$ cat src/rtl/vc_input_buffer.sv
// vc_input_buffer: per-input-port virtual-channel buffer feeding the VC arbiter.
// Incoming words are steered by their VC tag bit into one of two independent
// circular FIFOs. Each FIFO head is presented first-word-fall-through along with
// occupancy-derived status flags.
//
// Handshake: a word is offered when push=1 at a rising edge. It is accepted if its
// VC FIFO has room, or if that FIFO is full and is popped in the same cycle;
// otherwise it is dropped and overflow_err latches. pop_vcX=1 at a rising edge
// consumes the current data_vcX head when the FIFO is non-empty; a pop on an empty
// FIFO is ignored and latches underflow_err. Both pops may be asserted together.
// There is no ready signal. The source must honour pause, which asserts as soon as
// either VC reaches the almost-full threshold.
module vc_input_buffer #(
  parameter int DATA_WIDTH   = 5,
  parameter int DEPTH        = 8,
  parameter int ALMOST_FULL  = 6,
  parameter int ALMOST_EMPTY = 1
) (
  input  logic                     clk,
  input  logic                     reset_L,
  input  logic                     push,
  input  logic [DATA_WIDTH:0]      data_in,
  input  logic                     pop_vc0,
  input  logic                     pop_vc1,
  output logic [DATA_WIDTH-1:0]    data_vc0,
  output logic [DATA_WIDTH-1:0]    data_vc1,
  output logic                     empty_vc0,
  output logic                     empty_vc1,
  output logic                     full_vc0,
  output logic                     full_vc1,
  output logic                     almost_full_vc0,
  output logic                     almost_full_vc1,
  output logic                     almost_empty_vc0,
  output logic                     almost_empty_vc1,
  output logic                     pause,
  output logic [$clog2(DEPTH):0]   count_vc0,
  output logic [$clog2(DEPTH):0]   count_vc1,
  output logic                     overflow_err,
  output logic                     underflow_err
);

  localparam int PW = $clog2(DEPTH);
  localparam int CW = PW + 1;

  // Per-VC views exported from the generate loop.
  logic [CW-1:0]         countArr [2];
  logic [DATA_WIDTH-1:0] headArr  [2];
  logic                  ovfHit   [2];
  logic                  udfHit   [2];

  for (genvar v = 0; v < 2; v++) begin : gVc
    logic [PW-1:0]         wrPtr;
    logic [PW-1:0]         rdPtr;
    logic [CW-1:0]         count;
    logic [DATA_WIDTH-1:0] mem [DEPTH];
    logic                  pushHit;
    logic                  popReq;
    logic                  isEmpty;
    logic                  isFull;
    logic                  popOk;
    logic                  pushOk;

    assign pushHit = push && (data_in[DATA_WIDTH] == 1'(v));
    assign popReq  = (v == 0) ? pop_vc0 : pop_vc1;
    assign isEmpty = (count == '0);
    assign isFull  = (count == CW'(DEPTH));
    // A full FIFO that is popped in the same cycle frees the slot the push needs.
    assign popOk   = popReq && !isEmpty;
    assign pushOk  = pushHit && (!isFull || popOk);

    assign ovfHit[v]   = pushHit && isFull && !popReq;
    assign udfHit[v]   = popReq && isEmpty;
    assign countArr[v] = count;
    assign headArr[v]  = isEmpty ? '0 : mem[rdPtr];

    // Payload storage; contents are deliberately left out of reset.
    always_ff @(posedge clk) begin
      if (pushOk) mem[wrPtr] <= data_in[DATA_WIDTH-1:0];
    end

    // Pointers wrap naturally because DEPTH is a power of two; count tracks occupancy.
    always_ff @(posedge clk or negedge reset_L) begin
      if (!reset_L) begin
        wrPtr <= '0;
        rdPtr <= '0;
        count <= '0;
      end else begin
        if (pushOk) wrPtr <= wrPtr + PW'(1);
        if (popOk)  rdPtr <= rdPtr + PW'(1);
        unique case ({pushOk, popOk})
          2'b10:   count <= count + CW'(1);
          2'b01:   count <= count - CW'(1);
          default: count <= count;
        endcase
      end
    end
  end

  // Sticky error flags, cleared only by reset.
  always_ff @(posedge clk or negedge reset_L) begin
    if (!reset_L) begin
      overflow_err  <= 1'b0;
      underflow_err <= 1'b0;
    end else begin
      if (ovfHit[0] || ovfHit[1]) overflow_err  <= 1'b1;
      if (udfHit[0] || udfHit[1]) underflow_err <= 1'b1;
    end
  end

  // Status outputs are pure functions of the registered counts.
  assign count_vc0        = countArr[0];
  assign count_vc1        = countArr[1];
  assign data_vc0         = headArr[0];
  assign data_vc1         = headArr[1];
  assign empty_vc0        = (countArr[0] == '0);
  assign empty_vc1        = (countArr[1] == '0);
  assign full_vc0         = (countArr[0] == CW'(DEPTH));
  assign full_vc1         = (countArr[1] == CW'(DEPTH));
  assign almost_full_vc0  = (countArr[0] >= CW'(ALMOST_FULL));
  assign almost_full_vc1  = (countArr[1] >= CW'(ALMOST_FULL));
  assign almost_empty_vc0 = (countArr[0] <= CW'(ALMOST_EMPTY));
  assign almost_empty_vc1 = (countArr[1] <= CW'(ALMOST_EMPTY));
  assign pause            = almost_full_vc0 || almost_full_vc1;

endmodule

$ cat config.mk
export PLATFORM = ihp-sg13g2
export DESIGN_NAME = vc_input_buffer
export DESIGN_NICKNAME = d
export VERILOG_FILES = /design/src/rtl/vc_input_buffer.sv
export SDC_FILE = /design/constraint.sdc
export NUM_CORES = 1
export LEC_CHECK = 0
export ABC_AREA = 1
export BUFFER_PORTS_ARGS = -buffer_cell sg13g2_buf_1
export CORE_ASPECT_RATIO = 1.4
export CORE_UTILIZATION = 30
export CTS_BUF_LIST = sg13g2_buf_8
export DETAILED_ROUTE_END_ITERATION = 8
export HOLD_SLACK_MARGIN = 0.05
export PLACE_DENSITY = 0.53
export SKIP_CTS_REPAIR_TIMING = 1
export SLEW_MARGIN = 20
export SYNTH_ARGS = -nofsm -noshare
export SYNTH_HDL_FRONTEND = slang
export SYNTH_SLANG_ARGS = --single-unit
$ cat constraint.sdc
create_clock -name clk -period 1.2 [get_ports clk]
set_input_delay 0.18 -clock clk [delete_from_list [all_inputs] [get_ports clk]]
set_output_delay 0.18 -clock clk [all_outputs]
set_load 0.05 [all_outputs]
==> impl_results.md, run 1 <==
* DRT iter0 DRCs at 228
* Global-route wire length before repair at 29,200 µm
* Final critical-path required period at 1310 ps
* Total wire length at 19,000 µm
* Post-synthesis cell count at 606
* CP arrival at 1130 ps
* Via count at 4,282
* Crit path kind: flip-flop to primary output
* Final total power at 16.0 mW
* Clock Skews at 6.00 ps
* Failing checks: max-fanout violations, negative setup slack
* Final setup vio count at 10
* Core ar. at 0.0312 mm²
* Worst r2r path cells at 10
* Total grt overflow at 0
* Period utilization at 109%
* Metal2 Wirelength at 11,300 µm
* Root Buffer: buf_8
* Peak VDD IR at 23,800 µV
* Leading cell type in the layout, fill and taps excluded: nand2_1
* Number of antenna violations at the first check in global routing at 0
* Element type at the critical path end: primary output
* Drt pass-1 iters at 4
* Synth Area per Inst at 15.8 µm²
* R2R Path Start: count_vc0[3]$_DFFE_PN0P_
* Max Fclk at 0.764 GHz
* Max-slew violation count at 0
* Share of cells above drive strength 1 at 23.9%
* Slew headroom at 88.4%
* Port Buffer Count at 39
* Hold Startpoint: push
* Latest clock arrival within the worst-skew pair at 230 ps
* Setup crit start kind: flip-flop
* NumNets Final at 805
* CP max FO at 5
* R2r setup slk at 30 ps
* Top_reg_cell synth: dfrbpq_1
* Ant. Diodes at 0
* Gpl congestion at 0.469
* Vias in the first global route at 4,332
* Max-fanout violation count at 1
* Routed wl Metal4 at 378 µm
* Synth Warn # at 1
* Pwr dens at 1340 mW/mm²
* Post-synthesis register bit count at 102
* CTS tree: done
* H-Tree Depth at 4
* Worst Setup Slack, final at -108 ps
* Launch point of the worst path: gVc[1].rdPtr[0]$_DFFE_PN0P_
* Die width at 186 µm
* Post-synth cell types at 31
* Worst hold-check path type: primary input to flip-flop
* Die Ht at 246 µm
* Metal3 routed WL at 7300 µm
* Detailed Place HPWL at 14,500 µm
* Via/cell ratio at 5.31
* I/O Pins at 40
* DP Cell Count at 753
* Gr usage total at 5.65%
* Synthesized area at 0.00955 mm²
* Die area at 0.0457 mm²
* RR Endpoint: gVc[0].mem[1][1]$_DFFE_PP_
* Most frequent cells in the layout: nand2_1 (116), dfrbpq_1 (91), tiehi (80), buf_1 (67), nand2_2 (56)
* DRC violations left at 0
* Number of CTS-inserted buffers at 17
* Post-layout util at 38.1%
* Worst-Margin Slew at 292 ps
* ANT nets after route at 0
* Static Leak at 1260 nW
* Starting Density at 30.6%
* Clk slew on worst S/H paths at 30 ps
* Final cell count without fillers at 807
* RSZ-0062 raised after global routing: yes
* CTS Sinks at 102
* Synth-to-Final Area Change at 24.5%
* WL/cell at 23.5 µm
* CTS Buffer Depth at 2
* Max_cap viols at 0
* Tapcells at 0
* Sequential share of the synthesized area at 52.3%
* Worst EP required at 1020 ps
* Largest net degree at the start of global routing at 17
* Fin. Hold Viols at 0
* Worst setup path endpoint: data_vc1[3]
* Worst hold slack at 141 ps
* Site Rows at 55
* Status: finished with violations
==> cells by family after synthesis <==
family	count (synthesis)	synth area share (%)
compound gates	73	7.31
xor+xnor	16	2.43
buf+inv	74	6.86
flops	102	52.3
other cells	1	0.0760
simple gates	340	31.0
==> worst max-delay path, cell delays in order (launching register included) <==
cell      delay [ps]
dfrbpq_2         240
inv_4             40
buf_8             70
o21ai_1          140
a221oi_1         120
nor3_2           160
buf_8            130
==> power breakdown <==
| group | total (mW) | switching (mW) | internal [mW] |
|---|---|---|---|
| Clock | 1.96 | 0.890 | 1.07 |
| Combinational | 6.39 | 3.49 | 2.90 |
| Sequential | 7.63 | 0.764 | 6.87 |
==> worst min path at each step <==
| stage | end | cells past startpoint |
|---|---|---|
| detailed placement | gVc[0].mem[5][4]$_DFFE_PP_ | 2 |
| finish | overflow_err$_DFFE_PN0P_ | 3 |
| global route | overflow_err$_DFFE_PN0P_ | 3 |
| global placement | gVc[0].mem[5][3]$_DFFE_PP_ | 2 |
| floorplan | gVc[1].mem[2][3]$_DFFE_PP_ | 2 |
| CTS | overflow_err$_DFFE_PN0P_ | 3 |
==> area by class of cell <==
cell class	count	area, µm²
clock inverter	15	81.6
timing repair buffer	125	1490
inverter	39	312
tie	80	581
sequential	102	5020
multi-input combinational	429	4010
fill	2067	19300
clock buffer	17	401
==> registers in the layout (all words and copies together), names as in the netlist <==
name / count
gVc.rdPtr: 6
gVc.wrPtr: 6
count_vc1: 4
underflow_err: 1
count_vc0: 4
gVc.mem: 80
overflow_err: 1
==> cells in the mapped netlist, drive strengths merged, types with 9 or more instances <==
cell type / n / share of area (%)
buf: 35 / 4.1
o21ai: 32 / 3.0
nand4: 12 / 1.4
nand3: 49 / 4.7
a22oi: 10 / 1.1
dfrbpq: 102 / 52
nand2: 172 / 15
nor2: 44 / 3.7
inv: 39 / 2.8
and3: 9 / 1.2
a21oi: 27 / 2.6
xnor2: 16 / 2.4
nand2b: 38 / 3.7
==> stage by stage <==
step | TNS, ps | worst slack (ps) | cell area (µm²)
after floorplan | -18.7 | -18.7 | 10200
after global placement | -87.6 | -22.3 | 10800
after detailed placement | -155 | -38.0 | 10800
after CTS | -1970 | -227 | 11300
after global routing | -2300 | -209 | 11900
final | -665 | -108 | 11900
==> routing by layer <==
metal	global-route usage (%)	part of all wire, %	vias up
Metal4	0.0664	2.0	2
Metal2	14.9	60	1869
Metal5	0	0.037	-
Metal3	8.21	38	57
Metal1	-	-	2354
Note: power is estimated with default switching activity, not from simulation.
==> inputs of run 2 (changes only) <==
Settings changed: ABC_AREA 1 to unset.
Clock period 1.2 ns to 1.6 ns, I/O delays scaled along.
==> run 2 against run 1 <==
The flow finishes with violations (max-fanout violations). Register-to-register slack improved by 200 ps. Combinational power fell by 37%. Non-clock buffer count fell by 40. Die area rose by 0.84%. Hold slack better by 120 ps. Via count decreased by 16%. Critical path depth down 1. Core utilization decreased by 3.8 points. First-iteration DRC count down 50%. Largest cell class unchanged.
==> impl_results.md, run 2 <==
* Status: finished with violations
* Failing checks: max-fanout violations
* Starting Density at 30.7%
* NumNets Final at 612
* Slew headroom at 78.9%
* Total grt overflow at 0
* Element type at the critical path end: primary output
* Number of CTS-inserted buffers at 17
* Core ar. at 0.0314 mm²
* Reg power frac at 51.0%
* Via/cell ratio at 5.88
* Max reg flops at 80
* Post-synthesis register bit count at 102
* Post-synth top area cell: dfrbpq_1
* Sw Share at 29.7%
* I/O Pins at 40
* Gpl congestion at 0.447
* Die area at 0.0461 mm²
* Max_cap viols at 0
* Period utilization at 92.4%
* WL/cell at 26.3 µm
* Clk pwr share at 12.8%
* Share of cells above drive strength 1 at 6.24%
* Port Buffer Count at 39
* Max Fclk at 0.676 GHz
* R2R Path Start: count_vc0[0]$_DFFE_PN0P_
* Cell with the most instances after synthesis: dfrbpq_1
* Peak VDD IR at 11,600 µV
* Fin. Hold Viols at 0
* Combinational Power Share at 36.2%
* Biggest regs: gVc.mem x80, gVc.rdPtr x6, gVc.wrPtr x6
* ANT nets after route at 0
* Worst EP required at 1360 ps
* Vias in the first global route at 3,724
* Worst Setup Slack, final at 122 ps
* Launch point of the worst path: gVc[1].rdPtr[1]$_DFFE_PN0P_
* Global-route wire length before repair at 25,300 µm
* Worst-Margin Slew at 530 ps
* Crit path kind: flip-flop to primary output
* Net load switching power at 3.32 mW
* Hold Startpoint: data_in[4]
* Root Buffer: buf_8
* Max-fanout violation count at 1
* Ant. Diodes at 0
* Fillers at 2,038
* Drt pass-1 iters at 4
* Final setup vio count at 0
* CP max FO at 8
* Worst hold-check path type: primary input to flip-flop
* Number of antenna violations at the first check in global routing at 0
* Synth Warn # at 1
* Synthesized area at 0.00965 mm²
* Latest clock arrival within the worst-skew pair at 230 ps
* Synth Area per Inst at 20.2 µm²
* Final critical-path required period at 1480 ps
* Synth area leaders: dfrbpq_1 (52%), mux2_1 (15%), nand2b_1 (4.3%)
* Site Rows at 55
* Most frequent cells in the layout: dfrbpq_1 (101), mux2_1 (81), tiehi (80), buf_1 (73), nand2b_1 (46)
* H-Tree Depth at 4
* Synth cell count leaders: dfrbpq_1 (102), mux2_1 (81), nand2b_1 (46), o21ai_1 (45), buf_1 (26)
* Largest Register: gVc.mem
* Clock Skews at 3.71 ps
* Setup slack at placement at 141 ps
* Gr usage total at 4.85%
* CTS Buffer Depth at 2
* Post-layout util at 34.2%
* Clk slew on worst S/H paths at 30 ps
* Via count at 3,580
* Detailed Place HPWL at 12,600 µm
* Die Ht at 247 µm
* Post-synth cell types at 35
* Max-slew violation count at 0
* Post-synthesis cell count at 478
* DRT iter0 DRCs at 113
* Total wire length at 16,000 µm
* CP arrival at 1240 ps
* CTS tree: done
* Top_reg_cell synth: dfrbpq_1
* Die width at 187 µm
* Sequential share of the synthesized area at 51.8%
* Largest net degree at the start of global routing at 17
* RSZ-0062 raised after global routing: no
* DRC violations left at 0
* Pwr dens at 1040 mW/mm²
* Leading cell type in the layout, fill and taps excluded: dfrbpq_1
* CTS Sinks at 102
* Setup crit start kind: flip-flop
* Int Pwr at 7.86 mW
* Tapcells at 0
* Synth-to-Final Area Change at 11.6%
* Static Leak at 1340 nW
* Synth top area share at 51.8%
run 2: final timing paths:
kind                            slack (ps)  depth (start not counted)                    endpoint
worst max-delay path                   120                          5                 data_vc1[3]
worst min-delay path                   260                          2  gVc[1].mem[7][4]$_DFFE_PP_
worst max register to register         230                          4  gVc[0].mem[4][1]$_DFFE_PP_
worst min register to register         280                          1   underflow_err$_DFFE_PN0P_
max in group asynchronous              930                          2    count_vc0[0]$_DFFE_PN0P_
min in group asynchronous              360                          1    count_vc1[2]$_DFFE_PN0P_
run 2: per-stage QoR:
stage | instances | total power [mW] | setup TNS [ps] | hold slack, ps | instance area [µm²]
after global placement | 579 | 9.62 | 0 | 273 | 10200
after CTS | 606 | 11.2 | -98.9 | 245 | 10700
after floorplan | 557 | 8.71 | 0 | 280 | 10200
final | 609 | 11.2 | 0 | 262 | 10800
after global routing | 609 | 11.8 | 0 | 243 | 10800
after detailed placement | 579 | 9.71 | 0 | 276 | 10200
run 2: kinds of logic (layout without fill, tap and decap cells):
family | Yosys count | count (layout) | synth area share (%)
muxes | 91 | 91 | 19.2
AOI/OAI and AO/OA | 59 | 59 | 5.79
DFF | 102 | 102 | 51.8
and+or+nand+nor | 143 | 143 | 13.9
buffers and inverters | 69 | 121 | 7.26
xor gates and xnor gates | 13 | 13 | 1.96
other | 1 | 80 | 0.0752
run 2: per-layer routing:
metal | global-route usage [%] | vias to the layer above | wire [µm]
Metal4 | 0 | 0 | 101
Metal1 | - | 1910 | -
Metal3 | 6.83 | 32 | 6130
Metal5 | 0 | - | 0
Metal2 | 13.1 | 1638 | 9790
run 2: critical path: stages, from the launching register on:
cell	delay [ps]
dfrbpq_2	210
buf_1	180
o21ai_1	110
mux4_1	200
nor2_1	120
buf_2	180
run 2: power groups by stage:
stage	Sequential [mW]	Clock, mW	Combinational [mW]
2_1_floorplan	5.56	0	3.14
3_3_place_gp	5.72	0	3.90
3_5_place_dp	5.75	0	3.96
4_1_cts	5.72	1.48	3.98
5_1_grt	5.81	1.57	4.38
6_report	5.70	1.43	4.05
run 2: cell type report:
class | instances | area [µm²] | area share [%]
multi-input combinational | 306 | 3940 | 36.6
tie | 80 | 581 | 5.39
inverter | 9 | 52.6 | 0.489
clock buffer | 17 | 401 | 3.73
clock inverter | 10 | 54.4 | 0.506
sequential | 102 | 5000 | 46.4
timing repair buffer | 85 | 731 | 6.79
==> inputs of run 3 (changes only) <==
Settings changed: BUFFER_PORTS_ARGS -buffer_cell sg13g2_buf_1 to unset, DONT_BUFFER_PORTS set to 1, PLACE_DENSITY 0.53 to 0.52.
==> run 3 against run 2 <==
Sequential power barely moved. Register-to-register slack got worse by 70 ps. Hold slack lost 160 ps. Largest cell class unchanged. The flow still finishes with violations (max-fanout violations). Global-route usage about the same. Largest power group unchanged.
==> impl_results.md, run 3 (synthesis results as in run 2) <==
* RSZ-0062 raised after global routing: no
* Int Pwr at 7.90 mW
* Post-layout util at 33.6%
* Worst r2r path cells at 5
* Slowest cell on crit path: dfrbpq_2
* Max_cap viols at 0
* Slew headroom at 78.9%
* Root Buffer: buf_8
* Tapcells at 0
* Number of antenna violations at the first check in global routing at 0
* Max Fclk at 0.674 GHz
* Detailed Place HPWL at 12,100 µm
* Largest net degree at the start of global routing at 23
* Max-fanout violation count at 1
* Largest Register: gVc.mem
* Net load switching power at 3.26 mW
* Gpl congestion at 0.454
* Max reg flops at 80
* Global-route wire length before repair at 24,900 µm
* Pwr dens at 1060 mW/mm²
* Crit path kind: flip-flop to primary output
* H-Tree Depth at 4
* Worst-Margin Slew at 530 ps
* Final setup vio count at 0
* Element type at the critical path end: primary output
* Drt pass-1 iters at 4
* CP arrival at 1240 ps
* Worst Setup Slack, final at 116 ps
* Top Family by Delay on Critical Path: buffers and inverters
* Combinational Power Share at 35.9%
* Static Leak at 1360 nW
* Clk slew on worst S/H paths at 30 ps
* ANT nets after route at 0
* Reg power frac at 51.3%
* Sw Share at 29.2%
* NumNets Final at 579
* Core ar. at 0.0314 mm²
* Latest clock arrival within the worst-skew pair at 240 ps
* Vias in the first global route at 3,578
* DP Cell Count at 549
* Status: finished with violations
* Clk pwr share at 12.8%
* Worst path bufs/invs at 3
* DRT iter0 DRCs at 152
* Via count at 3,417
* Crit path cell chain: buf_8 -> buf_1 -> o21ai_1 -> mux4_1 -> nor2_1 -> buf_8
* Die area at 0.0461 mm²
* R2R Path Start: count_vc0[2]$_DFFE_PN0P_
* Metal4 Use GR at 0%
* Gr usage total at 4.83%
* Number of CTS-inserted buffers at 17
* Fin. Hold Viols at 0
* I/O Pins at 40
* DRC violations left at 0
* CP max FO at 8
* CTS Buffer Depth at 2
* Critical Path Max Stage Delay at 230 ps
* FF+latch area at 0.00500 mm²
* Metal3 GRT Util at 6.88%
* Clock Skews at 4.63 ps
* CP most frequent cell: buf_8
* Peak VDD IR at 6430 µV
* Die width at 187 µm
* Synth-to-Final Area Change at 9.39%
* Failing checks: max-fanout violations
* Die Ht at 247 µm
* Worst EP required at 1360 ps
* RR Endpoint: gVc[0].mem[6][3]$_DFFE_PP_
* Setup slack at placement at 157 ps
* Port Buffer Count at 0
* Worst hold slack at 105 ps
* Max-slew violation count at 0
* Final cell count without fillers at 576
* Period utilization at 92.8%
* WL/cell at 27.6 µm
* Metal2 Track Usage GR at 13.0%
* R2r setup slk at 160 ps
* GR peak layer: Metal2
* Share of cells above drive strength 1 at 6.77%
* Site Rows at 55
* Starting Density at 30.7%
* Setup crit start kind: flip-flop
* Total wire length at 15,900 µm
* CTS Sinks at 102
* Fillers at 2,028
* Multi-input gate area in the final layout at 0.00394 mm²
* Biggest regs: gVc.mem x80, gVc.rdPtr x6, gVc.wrPtr x6
* Final critical-path required period at 1480 ps
* Most frequent cells in the layout: dfrbpq_1 (101), mux2_1 (81), tiehi (80), nand2b_1 (46), o21ai_1 (45)
* Leading cell type in the layout, fill and taps excluded: dfrbpq_1
* Ant. Diodes at 0
* CTS tree: done
* Via/cell ratio at 5.93
* Worst hold-check path type: primary input to asynchronous set/reset pin
* TNS Setup at 0 ps
* Total grt overflow at 0
-- run 3: changes by cell type in the layout (fill, tap and decap cells not counted), sizes merged --
cell,before,now
buf,102,69
-- run 3: power by group through the flow --
| stage | combinational (mW) | sequential (mW) | clock [mW] |
|---|---|---|---|
| 2_1_floorplan | 3.14 | 5.56 | 0 |
| 3_3_place_gp | 4.00 | 5.74 | 0 |
| 3_5_place_dp | 4.04 | 5.77 | 0 |
| 4_1_cts | 4.06 | 5.74 | 1.47 |
| 5_1_grt | 4.34 | 5.84 | 1.56 |
| 6_report | 4.01 | 5.72 | 1.42 |
-- run 3: cell type report --
class	instances	area share, %
tie	80	5.50
clock inverter	10	0.516
inverter	9	0.499
clock buffer	17	3.80
sequential	102	47.4
timing repair buffer	52	4.95
multi-input combinational	306	37.4
-- run 3: worst max path at each step --
stage                           startpoint                         end  slack (ps)  cells after the start
2_1_floorplan     count_vc0[0]$_DFFE_PN0P_                 data_vc0[0]          60                      6
6_report       gVc[0].rdPtr[1]$_DFFE_PN0P_                 data_vc0[4]         120                      6
3_3_place_gp      count_vc0[2]$_DFFE_PN0P_  gVc[0].mem[6][0]$_DFFE_PP_         180                      5
4_1_cts           count_vc0[1]$_DFFE_PN0P_                   empty_vc0           8                      4
3_5_place_dp      count_vc0[2]$_DFFE_PN0P_  gVc[0].mem[6][0]$_DFFE_PP_         160                      5
5_1_grt           count_vc0[1]$_DFFE_PN0P_                 data_vc0[4]           9                      5
-- run 3: per-layer routing --
| metal | part of all wire, % | wire, µm | vias up |
|---|---|---|---|
| Metal1 | - | - | 1854 |
| Metal2 | 61 | 9700 | 1547 |
| Metal3 | 38 | 6120 | 16 |
| Metal4 | 0.51 | 81 | 0 |
| Metal5 | 0 | 0 | - |
-- run 3: per-stage QoR --
step                      power, mW  area (µm²)
after detailed placement       9.81       10100
after CTS                      11.3       10500
after global routing           11.7       10600
final                          11.2       10600
after global placement         9.75       10100
after floorplan                8.71       10200
